**src/rtl/filter_scan_ctrl.sv**
```systemverilog
// Frame-scan sequencer: gathers a clamped 3x3 RGB444 window for every pixel,
// presents it to a 3x3 filter, and stores the filter result in the destination frame.
module filter_scan_ctrl #(
  parameter int WIDTH  = 160,
  parameter int HEIGHT = 120,
  parameter int ADDR_W = 15,
  parameter int LAT    = 4
) (
  input  logic              clk,
  input  logic              reset,
  input  logic              start,
  input  logic              abort,
  output logic              busy,
  output logic              done,
  output logic              rd_en,
  output logic [ADDR_W-1:0] rd_addr,
  input  logic [11:0]       rd_data,
  output logic [107:0]      color_data,
  input  logic [11:0]       filter_rgb_out,
  output logic              wr_en,
  output logic [ADDR_W-1:0] wr_addr,
  output logic [11:0]       wr_data,
  output logic [2:0]        fsm_state
);

  localparam logic [2:0] S_IDLE    = 3'd0;
  localparam logic [2:0] S_FETCH   = 3'd1;
  localparam logic [2:0] S_CAPTURE = 3'd2;
  localparam logic [2:0] S_WAIT    = 3'd3;
  localparam logic [2:0] S_WRITE   = 3'd4;
  localparam logic [2:0] S_DONE    = 3'd5;

  localparam logic [ADDR_W-1:0] W_A    = ADDR_W'(WIDTH);
  localparam logic [ADDR_W-1:0] X_LAST = ADDR_W'(WIDTH - 1);
  localparam logic [ADDR_W-1:0] Y_LAST = ADDR_W'(HEIGHT - 1);
  localparam logic [ADDR_W-1:0] ONE_A  = ADDR_W'(1);
  localparam int                CW     = (LAT > 1) ? $clog2(LAT) : 1;
  localparam logic [CW-1:0]     CNT_LAST = CW'(LAT - 1);

  logic [2:0]        state;
  logic [ADDR_W-1:0] x, y;
  logic [3:0]        k;
  logic [CW-1:0]     cnt;
  logic [11:0]       stage [0:7];

  logic [ADDR_W-1:0] xl, xr, yu, yd, col, row;

  // Clamped neighbour coordinates; tap k selects the (col,row) pair to read.
  always_comb begin
    xl  = (x == '0)     ? x : x - ONE_A;
    xr  = (x == X_LAST) ? x : x + ONE_A;
    yu  = (y == '0)     ? y : y - ONE_A;
    yd  = (y == Y_LAST) ? y : y + ONE_A;
    col = x;
    row = y;
    case (k)
      4'd0:    begin col = x;  row = y;  end
      4'd1:    begin col = xl; row = y;  end
      4'd2:    begin col = xr; row = y;  end
      4'd3:    begin col = x;  row = yu; end
      4'd4:    begin col = x;  row = yd; end
      4'd5:    begin col = xl; row = yu; end
      4'd6:    begin col = xr; row = yu; end
      4'd7:    begin col = xl; row = yd; end
      default: begin col = xr; row = yd; end
    endcase
  end

  // Read protocol: rd_data carries the word addressed by rd_en/rd_addr one clock
  // later, with no backpressure; writes are fire-and-forget on wr_en.
  assign fsm_state = state;
  assign busy      = (state != S_IDLE) && (state != S_DONE);
  assign done      = (state == S_DONE);
  assign rd_en     = (state == S_FETCH);
  assign wr_en     = (state == S_WRITE);
  assign rd_addr   = rd_en ? (row * W_A + col) : '0;
  assign wr_addr   = wr_en ? (y * W_A + x) : '0;
  assign wr_data   = wr_en ? filter_rgb_out : 12'h000;

  always_ff @(posedge clk or negedge reset) begin
    if (!reset) begin
      state      <= S_IDLE;
      x          <= '0;
      y          <= '0;
      k          <= '0;
      cnt        <= '0;
      color_data <= '0;
      for (int i = 0; i < 8; i++) stage[i] <= 12'h000;
    end else if (abort) begin
      state <= S_IDLE;
      x     <= '0;
      y     <= '0;
      k     <= '0;
      cnt   <= '0;
    end else begin
      case (state)
        S_IDLE: begin
          if (start) begin
            state <= S_FETCH;
            x     <= '0;
            y     <= '0;
            k     <= '0;
          end
        end
        S_FETCH: begin
          // The word arriving now belongs to the previous tap.
          if (k != 4'd0) stage[k[2:0] - 3'd1] <= rd_data;
          if (k == 4'd8) state <= S_CAPTURE;
          else           k     <= k + 4'd1;
        end
        S_CAPTURE: begin
          color_data <= {stage[0], stage[1], stage[2], stage[3],
                         stage[4], stage[5], stage[6], stage[7], rd_data};
          cnt        <= '0;
          state      <= S_WAIT;
        end
        S_WAIT: begin
          if (cnt == CNT_LAST) state <= S_WRITE;
          else                 cnt   <= cnt + CW'(1);
        end
        S_WRITE: begin
          k <= '0;
          if (x == X_LAST) begin
            x <= '0;
            if (y == Y_LAST) begin
              y     <= '0;
              state <= S_DONE;
            end else begin
              y     <= y + ONE_A;
              state <= S_FETCH;
            end
          end else begin
            x     <= x + ONE_A;
            state <= S_FETCH;
          end
        end
        S_DONE:  state <= S_IDLE;
        default: state <= S_IDLE;
      endcase
    end
  end

endmodule

```
**config.mk**
```make
export PLATFORM = ihp-sg13g2
export DESIGN_NAME = filter_scan_ctrl
export DESIGN_NICKNAME = d
export VERILOG_FILES = /design/src/rtl/filter_scan_ctrl.sv
export SDC_FILE = /design/constraint.sdc
export NUM_CORES = 1
export LEC_CHECK = 0
export ABC_AREA = 1
export BUFFER_PORTS_ARGS = -buffer_cell sg13g2_buf_2
export CORE_MARGIN = 20
export CORE_UTILIZATION = 45
export CTS_BUF_LIST = sg13g2_buf_4 sg13g2_buf_8 sg13g2_buf_16
export DETAILED_ROUTE_END_ITERATION = 8
export PLACE_DENSITY = 0.72
export SLEW_MARGIN = 20
export SYNTH_ARGS = -nofsm -noshare
export SYNTH_HDL_FRONTEND = slang
export SYNTH_SLANG_ARGS = --single-unit
export TNS_END_PERCENT = 10
```
**constraint.sdc**
```tcl
create_clock -name clk -period 8.3 [get_ports clk]
set_input_delay 2.075 -clock clk [delete_from_list [all_inputs] [get_ports clk]]
set_output_delay 2.075 -clock clk [all_outputs]
set_load 0.02 [all_outputs]
```
==> summary.txt, run 1 <==
Drt
  – Routed wire per std cell: 29.64 µm
  – Starting DRT DRC Count: just under 600
  – DR vias/cell: between 6 and 7
  – Final antenna-violating net count: 0
  – Detailed-route DRC error count: 0
  – Post-Route WL: 46,300 µm
  – Vias: 9,674
  – DRT Pass-1 Iters: 4

Worst setup path
  – Critical Path End: rd_addr[14]
  – Setup crit start: y[2]
  – Worst R2R Path Depth: 15
  – Reg2Reg Setup Slack: 5.50 ns
  – Worst r2r src: fsm_state[0]
  – CP arrival: 3.05 ns
  – Crit path kind: flip-flop to output pin
  – Critical Path Sink Type: output pin
  – WP data required: 6.23 ns
  – Reg-to-reg critical path endpoint: y[14]
  – Startpoint class of the critical path: flip-flop
  – Largest fanout on the critical path: 8

Yosys
  – Syn nets: ~1,300
  – Netlist cell types: 34
  – Post-synthesis register bit count: 243
  – Yosys Warn Count: 1
  – Register area share after synthesis: 54.24%
  – Synth Instances: approximately 1,300
  – Mapped cell area: 21,950 µm²
  – Average size of a mapped cell: 17.03 µm²

Timing
  – Setup-failing EPs final: 0
  – Fin crit period: slightly above 5 ns
  – RSZ-0062 raised after global routing: false
  – Final Max Slew Viols: 0
  – Setup TNS: 0 ns
  – Tcrit/Tclk final: 61.73%
  – Slew headroom: about 85%
  – Hold Violations, Final: 0
  – Slew of the pin with the lowest slew margin: 0.3738 ns
  – Post-Route Skew: 0.007804 ns
  – F_max: 195.2 MHz
  – Max-fanout violation count: 0

Die
  – Tap cell count: 0
  – Chip Height: between 200 and 300 µm
  – Row cnt: 57
  – I/O pin count: 185
  – Core region area: ~47,000 µm²
  – Die Width: 260.9 µm
  – Starting Density: 46.24%
  – Die ar.: 68,040 µm²

Job
  – Max-Cap Viols: 0

Worst hold path
  – Hold Path Class: flip-flop to flip-flop
  – Hold wc startpoint: stage[0]
  – Hold Path Stages: 2

CTS
  – Clock root buffer: buf_8
  – Clock sinks: 243
  – H-tree depth: 3
  – PostCTS Resize Cnt: 0
  – Worst skew pair latency: 0.29 ns
  – CTS Hold Bufs: 0
  – CTS Buf Count: 40
  – Clk pin slew, worst setup/hold paths: 0.03 ns
  – Post-CTS Setup Bufs: 0
  – CTS tree: built
  – Largest buffer count on any clock path: 3

Placement
  – Routability cong.: 0.5236
  – Hpwl dp: 36,520 µm
  – IO buf count: 184

Layout
  – Ant. Diodes: 0
  – Register area: ~12,000 µm²
  – Synth-to-layout area growth: 16.00%
  – Footprint of the multi-input gates: 8767 µm²
  – Fraction of layout cells with a size suffix above 1: around 18%
  – Final nets: 1,590
  – FILL cells: ~2,600

Global route
  – Largest net degree at the start of global routing: 9
  – Metal2 usage in global routing: 22.35%
  – Tot GR Track Use: 8.787%
  – GR peak layer: Metal2
  – First-pass GRT wire length: 70,860 µm
  – Metal4 usage: 0%
  – Metal3 Track Usage GR: 13.70%
  – Grt total ovfl: 0
  – Initial antenna violation count: 0
  – Vias in the first global route: between 9,000 and 10,000

Power and ir drop
  – P_leak: 1541 nW
  – P per Cell Area: 132.0 nW/µm²
  – Tot Pwr: approximately 0.0034 W
  – Peak supply drop: 0.003846 V

Status
  – Outcome: completed
sequential cells by signal, summed over array words and instances (netlist names):
signal / flops
fsm_state: 3
cnt: 2
x: 15
color_data: 108
k: 4
y: 15
stage: 96
synth_stat cells:
cell,instances,area (µm²)
nand2b_2,2,29.03
and2_1,4,36.29
dfrbpq_1,243,11900
inv_4,2,21.77
nor2b_2,2,25.40
a21oi_1,46,417.3
mux2_1,96,1742
a221oi_1,6,87.09
inv_2,4,29.03
nor3_1,29,263.1
buf_1,51,370.1
nor2_2,13,141.5
buf_8,5,117.9
a22oi_1,5,54.24
a21oi_2,5,72.58
a21o_1,1,12.70
xor2_1,13,188.7
or2_1,1,9.072
nor2_1,99,718.5
o21ai_1,168,1524
nand3b_1,4,50.80
xnor2_1,45,653.2
buf_2,3,27.22
inv_1,98,533.4
nand2b_1,10,90.72
nand2_2,25,272.2
nor2b_1,36,326.6
buf_4,6,87.09
nand4_1,3,32.66
nor3_2,1,16.33
buf_16,2,90.72
nand3_1,54,489.9
nand2_1,205,1488
and3_1,2,25.40
power by group:
part           internal [W]  switching, W
sequential          0.00183     0.0000737
combinational      0.000176      0.000282
clock              0.000656      0.000339
total               0.00267      0.000694
through the flow:
| stage | instances | worst slack [ns] | cell area [µm²] | hold slack (ns) | utilization, % |
|---|---|---|---|---|---|
| 2_1_floorplan | 1289 | 3.975 | 21950 | 0.2651 | - |
| 3_3_place_gp | 1520 | 3.652 | 23750 | 0.2770 | 50.04 |
| 3_5_place_dp | 1520 | 3.518 | 23750 | 0.2792 | 50.04 |
| 4_1_cts | 1562 | 3.191 | 25460 | 0.2866 | 53.64 |
| 5_1_grt | 1562 | 2.827 | 25460 | 0.3013 | 53.64 |
| 6_report | 1562 | 3.177 | 25460 | 0.2878 | 53.64 |
worst min-delay path by stage:
| stage | end |
|---|---|
| 6_report | stage[0] |
| 5_1_grt | stage[62] |
| 4_1_cts | cnt[1] |
| 3_5_place_dp | cnt[1] |
| 3_3_place_gp | cnt[1] |
| 2_1_floorplan | cnt[1] |
placed cells by master, fill, tap and decap left out:
cell	count
o21ai_1	168
nand2_2	25
a21o_1	1
buf_2	184
a21oi_2	5
buf_16	33
dfrbpq_1	243
a22oi_1	5
and2_1	4
inv_2	4
xnor2_1	45
nor2b_1	36
nand4_1	3
xor2_1	13
mux2_1	96
nand2_1	205
nor2_1	99
nor2b_2	2
nor2_2	13
nand2b_1	10
nor3_2	1
or2_1	1
buf_8	9
nand3_1	54
inv_4	2
and3_1	2
a221oi_1	6
a21oi_1	46
nor3_1	29
inv_1	98
buf_1	114
nand2b_2	2
nand3b_1	4
cell type report:
class,instances,share of cell area (%)
repair buffers,298,9.805
multi-input cells,875,34.43
flip-flops and latches,243,46.75
clock buffers,42,6.713
inverters,104,2.295
cell families (layout without fill, tap and decap cells):
family	count (synthesis)	after routing	synth area share (%)
AND/OR/NAND/NOR	490	490	18.29
flip-flops	243	243	54.24
AO/OA/AOI/OAI	231	231	9.878
buffers and inverters	171	444	5.820
multiplexers	96	96	7.936
XOR/XNOR	58	58	3.836
per-layer routing:
layer / wire (µm) / part of all wire [%] / vias to the layer above
Metal5: 0 / 0 / -
Metal4: 713 / 1.5 / 0
Metal3: 19940 / 43 / 137
Metal2: 25650 / 55 / 4554
Metal1: - / - / 4983
critical path: stages (launching register included):
cell      delay (ns)
dfrbpq_1        0.26
nor2_2          0.13
nand3_1         0.23
nor3_2          0.15
nand3_1         0.19
nand2_2         0.09
buf_1           0.17
nor2_2          0.06
nor2_2          0.10
nand2b_2        0.14
nand3_1         0.12
o21ai_1         0.14
nand2_2         0.11
nand2_2         0.06
nand2_2         0.09
nand2_2         0.06
nand2_2         0.08
nand3_1         0.08
nand2_1         0.08
nand2_2         0.04
nand2_2         0.06
nand2_2         0.05
nand2_1         0.06
nand2b_2        0.03
nor2b_2         0.09
buf_2           0.10
Note: power is estimated with default switching activity, not from simulation.
==> run 2, diff against run 1 <==
Settings changed: ABC_AREA 1 to 0, PLACE_DENSITY 0.72 to 0.71.
Clock period 8.3 ns to 5.25 ns, I/O delays scaled along.
==> run 2 against run 1 <==
Clock power rose by 58%. Global-route usage decreased by 0.34 points. Flip-flop and latch count unchanged. Synthesized area increased by 7.7%. Sequential power rose by 52%. Sequential share of layout area fell by 2.4 points. First-iteration DRC count down 22%. Total power grew 53%. Register-to-register slack got worse by 2.9 ns. Wire length is 2.5% higher. Highest routed layer is now Metal5.
==> summary.txt, run 2 <==
Status
  – Outcome: completed

Die
  – Die Width: 269.2 µm
  – Starting Density: 46.29%
  – Row cnt: 59
  – Tap cell count: 0
  – Chip Height: 269.2 µm
  – I/O pin count: 185
  – Core region area: approximately 50,000 µm²
  – Die ar.: around 72,000 µm²

CTS
  – Worst skew pair latency: 0.29 ns
  – Post-CTS Setup Bufs: 0
  – Clock sinks: 243
  – PostCTS Resize Cnt: 0
  – CTS Hold Bufs: 0
  – CTS Buf Count: 40
  – Largest buffer count on any clock path: 3
  – Clk pin slew, worst setup/hold paths: 0.03 ns
  – H-tree depth: 3
  – CTS tree: built
  – Clock root buffer: buf_8

Drt
  – Starting DRT DRC Count: 460
  – Routed wire per std cell: 31.23 µm
  – Final antenna-violating net count: 0
  – DR WL Metal4: 932 µm
  – DR vias/cell: about 6.5
  – DRT Pass-1 Iters: 4
  – Post-Route WL: 47,440 µm
  – DR WL Metal3: 22,690 µm
  – Vias: about 9,900
  – Wl on Metal2: 23,800 µm
  – Detailed-route DRC error count: 0

Timing
  – Setup-failing EPs final: 0
  – Tcrit/Tclk final: 90.40%
  – Hold Violations, Final: 0
  – Hold_ws: 0.2950 ns
  – Max-fanout violation count: 0
  – RSZ-0062 raised after global routing: false
  – Post-Route Skew: approximately 0.0096 ns
  – F_max: about 210 MHz
  – Slew headroom: roughly 72%
  – Final Max Slew Viols: 0
  – Setup TNS: 0 ns
  – Slew of the pin with the lowest slew margin: 0.6935 ns
  – Fin crit period: 4.746 ns

Worst setup path
  – Worst path bufs/invs: 4
  – CP arrival: 3.43 ns
  – Crit path kind: flip-flop to output pin
  – CP delay by family, top: compound AO/OA/AOI/OAI gates
  – Startpoint class of the critical path: flip-flop
  – Critical Path Max Stage Delay: 0.30 ns
  – Largest fanout on the critical path: 8
  – Critical path's slowest cell: or4_1
  – WP data required: about 4 ns
  – Critical Path Sink Type: output pin
  – Sequence of cells on the critical path: buf_1 -> xnor2_1 -> a221oi_1 -> buf_1 -> buf_1 -> nand2b_1 -> a22oi_1 -> xnor2_1 -> xnor2_1 -> o21ai_1 -> a221oi_1 -> or4_1 -> a22oi_1 -> nor2b_1 -> a21o_1 -> nand4_1 -> buf_2

Worst hold path
  – Hold Path Class: flip-flop to flip-flop

Yosys
  – Syn nets: 1,310
  – Area share of the largest cell type after synthesis: 50.37%
  – Synth area leaders: dfrbpq_1 50%, mux2_1 16%, o21ai_1 3.8%, xnor2_1 3.2%, nor2_1 2.9%
  – Simple-Gate Fraction of Synth Area: about 14%
  – Post-synthesis compound-gate area fraction: 10.12%
  – XOR/XNOR share of the synthesized area: 3.992%
  – Average size of a mapped cell: about 18 µm²
  – Mapped cell area: 23,630 µm²
  – Cell type with the highest aggregate area in the netlist: dfrbpq_1
  – Top-count cell post-synth: dfrbpq_1
  – Register area share after synthesis: 50.37%
  – Netlist cell types: 37
  – Primary FF master, synth: dfrbpq_1
  – Post-synthesis register bit count: 243
  – Top post-synthesis cells by count: 243 x dfrbpq_1, 210 x mux2_1, 99 x o21ai_1
  – Yosys Warn Count: 1
  – Largest family of logic cells by synthesized area: multiplexers
  – Synth Instances: about 1,300
  – Mux share of post-synthesis cell area: 16.12%

Global route
  – Initial antenna violation count: 0
  – Tot GR Track Use: 8.444%
  – Largest net degree at the start of global routing: 9
  – Vias in the first global route: 10,475
  – First-pass GRT wire length: 73,480 µm
  – Grt total ovfl: 0

Layout
  – Final Util: 52.61%
  – Fraction of layout cells with a size suffix above 1: 15.80%
  – Ant. Diodes: 0
  – Largest register FFs: 108
  – Commonest cells after routing, fill and taps aside: 243 x dfrbpq_1, 210 x mux2_1, 184 x buf_2
  – Biggest regs: color_data x108, stage x96
  – Final nets: 1,547
  – Synth-to-layout area growth: 13.66%
  – Non-Filler Cell Area, Final: 26,860 µm²
  – Commonest non-fill, non-tap cell in the layout: dfrbpq_1
  – Reg with most FFs: color_data

Power and ir drop
  – P_leak: between 1500 and 2000 nW
  – Tot Pwr: 0.005143 W
  – P per Cell Area: 191.5 nW/µm²
  – Peak supply drop: around 0.0019 V

Placement
  – Hpwl dp: 36,970 µm
  – Routability cong.: 0.5462
  – Area after DPL: about 25,000 µm²
  – IO buf count: 184

Job
  – Max-Cap Viols: 0
run 2: cell types whose count changed after synthesis, moves of 24 or more:
cell,previous run,this run
a21o_1,1,26
o21ai_1,168,99
nand3_1,54,24
buf_1,51,84
mux2_1,96,210
nand2_1,205,85
and2_1,4,44
inv_1,98,29
nand2_2,25,1
run 2: path summary, 6_finish.rpt:
path / end / slack, ns / cells past startpoint / from
max in group asynchronous: color_data[82] / 2.78 / 6 / reset
hold / removal: cnt[1] / 0.29 / 2 / cnt[1]
setup / recovery: rd_addr[14] / 0.50 / 17 / k[2]
setup reg to reg: y[14] / 2.64 / 12 / x[0]
min in group asynchronous: stage[22] / 1.30 / 1 / reset
hold reg to reg: cnt[1] / 0.29 / 2 / cnt[1]
run 2: layout make-up:
cell class	count	area, µm²
fill	2784	24200
multi-input combinational	890	10470
inverter	29	157.9
clock buffer	42	1709
timing repair buffer	315	2620
sequential	243	11900
run 2: metal layers:
layer   global-route usage, %  share of wire [%]
Metal2                  19.50                 50
Metal3                  14.61                 48
Metal4                 0.1366                2.0
Metal5                      0              0.038
run 2: cells by family (layout without fill, tap and decap cells):
logic type,after synthesis,in the layout
buffers and inverters,149,386
multiplexers,210,210
XOR/XNOR,65,65
AO/OA/AOI/OAI,234,234
AND/OR/NAND/NOR,381,381
flip-flops,243,243
run 2: tightest hold or removal path, cell delays in order, from the launching register on:
cell	delay, ns
dfrbpq_1	0.18
a21oi_1	0.05
nor2b_1	0.03
run 2: power breakdown:
part	internal (W)	switching, W	total, W
Clock	0.00104	0.000536	0.00157
Sequential	0.00282	0.0000888	0.00291
Combinational	0.000307	0.000353	0.000661
run 2: through the flow:
stage	setup WS (ns)	std cells
2_1_floorplan	1.500	1282
3_3_place_gp	0.9689	1477
3_5_place_dp	0.8442	1477
4_1_cts	0.5037	1519
5_1_grt	0.1207	1519
6_report	0.5039	1519
==> run 3, diff against run 2 <==
Clock period 5.25 ns to 5.1 ns, I/O delays scaled along.
==> run 3 against run 2 <==
Critical path depth is the same. Register-to-register slack lost 0.20 ns. Global-route usage is essentially flat. Via count grew 0.32%. Total power grew 3.0%. Die area is the same. First-iteration DRC count grew 7.2%. Hold slack gained 0.0083 ns. Clock skew grew 0.0014 ns. Sequential power grew 3%. Setup slack lost 0.15 ns. Combinational power grew 3.9%.
==> summary.txt, run 3 (synthesis gave the netlist of run 2 again) <==
Status
  – Outcome: completed

Drt
  – Final antenna-violating net count: 0
  – Starting DRT DRC Count: between 400 and 500
  – Detailed-route DRC error count: 0
  – Vias: slightly below 10,000
  – DRT Pass-1 Iters: 5
  – Post-Route WL: 47,790 µm
  – Routed wire per std cell: ~31 µm
  – DR vias/cell: around 6.5

Worst setup path
  – Largest fanout on the critical path: 8
  – Crit path kind: flip-flop to output pin
  – Reg2Reg Setup Slack: 2.44 ns
  – Critical Path Max Stage Delay: 0.31 ns
  – CP delay by family, top: compound AO/OA/AOI/OAI gates
  – Critical Path Sink Type: output pin
  – Worst path bufs/invs: 4
  – Worst r2r src: x[1]
  – Reg-to-reg critical path endpoint: y[14]
  – CP arrival: 3.47 ns
  – Startpoint class of the critical path: flip-flop
  – Sequence of cells on the critical path: buf_1 -> xnor2_1 -> a221oi_1 -> buf_1 -> buf_1 -> nand2b_1 -> a22oi_1 -> xnor2_1 -> xnor2_1 -> o21ai_1 -> a221oi_1 -> or4_1 -> a22oi_1 -> nor2b_1 -> a21o_1 -> nand4_1 -> buf_2
  – Worst R2R Path Depth: 12
  – WP data required: 3.83 ns
  – Critical path's slowest cell: or4_1

Worst hold path
  – Hold wc startpoint: cnt[1]
  – Hold Path Class: flip-flop to flip-flop
  – Worst Hold Path EP: cnt[1]
  – Hold Path Stages: 2

Timing
  – Setup TNS: 0 ns
  – Fin crit period: approximately 4.7 ns
  – Final Max Slew Viols: 0
  – Max-fanout violation count: 0
  – Fin worst setup slack: approximately 0.35 ns
  – Slew headroom: between 70% and 80%
  – F_max: 210.6 MHz
  – Post-Route Skew: 0.01097 ns
  – Slew of the pin with the lowest slew margin: slightly above 0.6 ns
  – Tcrit/Tclk final: 93.12%
  – RSZ-0062 raised after global routing: false
  – Setup-failing EPs final: 0
  – Hold Violations, Final: 0

CTS
  – H-tree depth: 3
  – PostCTS Resize Cnt: 0
  – CTS Buf Count: 40
  – CTS tree: built
  – Clk pin slew, worst setup/hold paths: 0.02 ns
  – Clock sinks: 243
  – Largest buffer count on any clock path: 3
  – Clock root buffer: buf_8
  – Worst skew pair latency: 0.30 ns
  – Post-CTS Setup Bufs: 0
  – CTS Hold Bufs: 0

Layout
  – FILL cells: 2,711
  – Final nets: 1,547
  – Synth-to-layout area growth: 13.66%
  – Non-Filler Cell Area, Final: 26,860 µm²
  – Commonest non-fill, non-tap cell in the layout: dfrbpq_1
  – Fraction of layout cells with a size suffix above 1: 15.87%
  – Largest register FFs: around 110
  – Ant. Diodes: 0
  – Final Util: a little over half
  – Commonest cells after routing, fill and taps aside: 243 x dfrbpq_1, 210 x mux2_1, 185 x buf_2
  – Biggest regs: color_data x108, stage x96
  – Reg with most FFs: color_data

Die
  – I/O pin count: between 150 and 200
  – Row cnt: about 60
  – Starting Density: ~46%
  – Tap cell count: 0
  – Chip Height: 269.2 µm
  – Die ar.: 72,460 µm²
  – Core region area: 51,060 µm²
  – Die Width: approximately 270 µm

Global route
  – First-pass GRT wire length: ~73,000 µm
  – Tot GR Track Use: between 8 and 9%
  – Initial antenna violation count: 0
  – Largest net degree at the start of global routing: 9
  – Vias in the first global route: 10,250
  – Grt total ovfl: 0

Power and ir drop
  – P_leak: 1701 nW
  – P per Cell Area: 197.2 nW/µm²
  – Peak supply drop: 0.002310 V

Placement
  – Routability cong.: 0.5501
  – Area after DPL: between 20,000 and 30,000 µm²
  – IO buf count: 184
  – Hpwl dp: 37,080 µm
  – Place WS: 0.7187 ns

Job
  – Max-Cap Viols: 0
[run 3: cell types whose count changed in the layout (fill, tap and decap cells not counted)]
cell | before | now
buf_2 | 184 | 185
buf_1 | 131 | 130
[run 3: worst max path at each step]
stage	startpoint	end	slack, ns	cells after the start
2_1_floorplan	y[7]	rd_addr[14]	1.39	18
3_3_place_gp	k[1]	rd_addr[14]	0.83	18
3_5_place_dp	k[1]	rd_addr[14]	0.72	17
4_1_cts	k[1]	rd_addr[14]	0.37	17
5_1_grt	k[1]	rd_addr[14]	0.02	17
6_report	k[1]	rd_addr[14]	0.35	17
[run 3: layout make-up]
type,instances,area [µm²],area share [%]
clock buffer,42,1709,6.362
inverter,29,157.9,0.5876
multi-input combinational,890,10470,38.98
sequential,243,11900,44.31
timing repair buffer,315,2622,9.760
[run 3: power by group]
part           switching (W)  total, W  internal [W]
sequential         0.0000895   0.00299       0.00290
clock               0.000551   0.00162       0.00107
combinational       0.000369  0.000687      0.000317
total                0.00101   0.00530       0.00429
[run 3: metal layers]
metal	up-vias	wire, µm	share of wire (%)	track usage [%]
Metal3	178	22810	48	14.36
Metal4	0	820	1.7	0.02969
Metal5	-	0	0	0
Metal2	4636	24150	51	20.03
Metal1	5110	-	-	-
[run 3: worst reg2reg max path: stages, from the launching register on]
cell	delay, ns
dfrbpq_1	0.19
buf_1	0.16
nand3_1	0.29
nor2_1	0.19
nand4_1	0.36
buf_1	0.18
a21oi_1	0.34
and3_1	0.25
nand2_1	0.10
nor2_1	0.14
nand3_1	0.15
xor2_1	0.13
nor2_1	0.06
[run 3: metrics by stage]
step / instances / hold WS [ns] / total power, W
finish: 1519 / 0.3033 / 0.005297
global route: 1519 / 0.3170 / 0.005439
CTS: 1519 / 0.2982 / 0.005316
detailed placement: 1477 / 0.2914 / 0.003699
global placement: 1477 / 0.2851 / 0.003686
floorplan: 1282 / 0.2695 / 0.003431
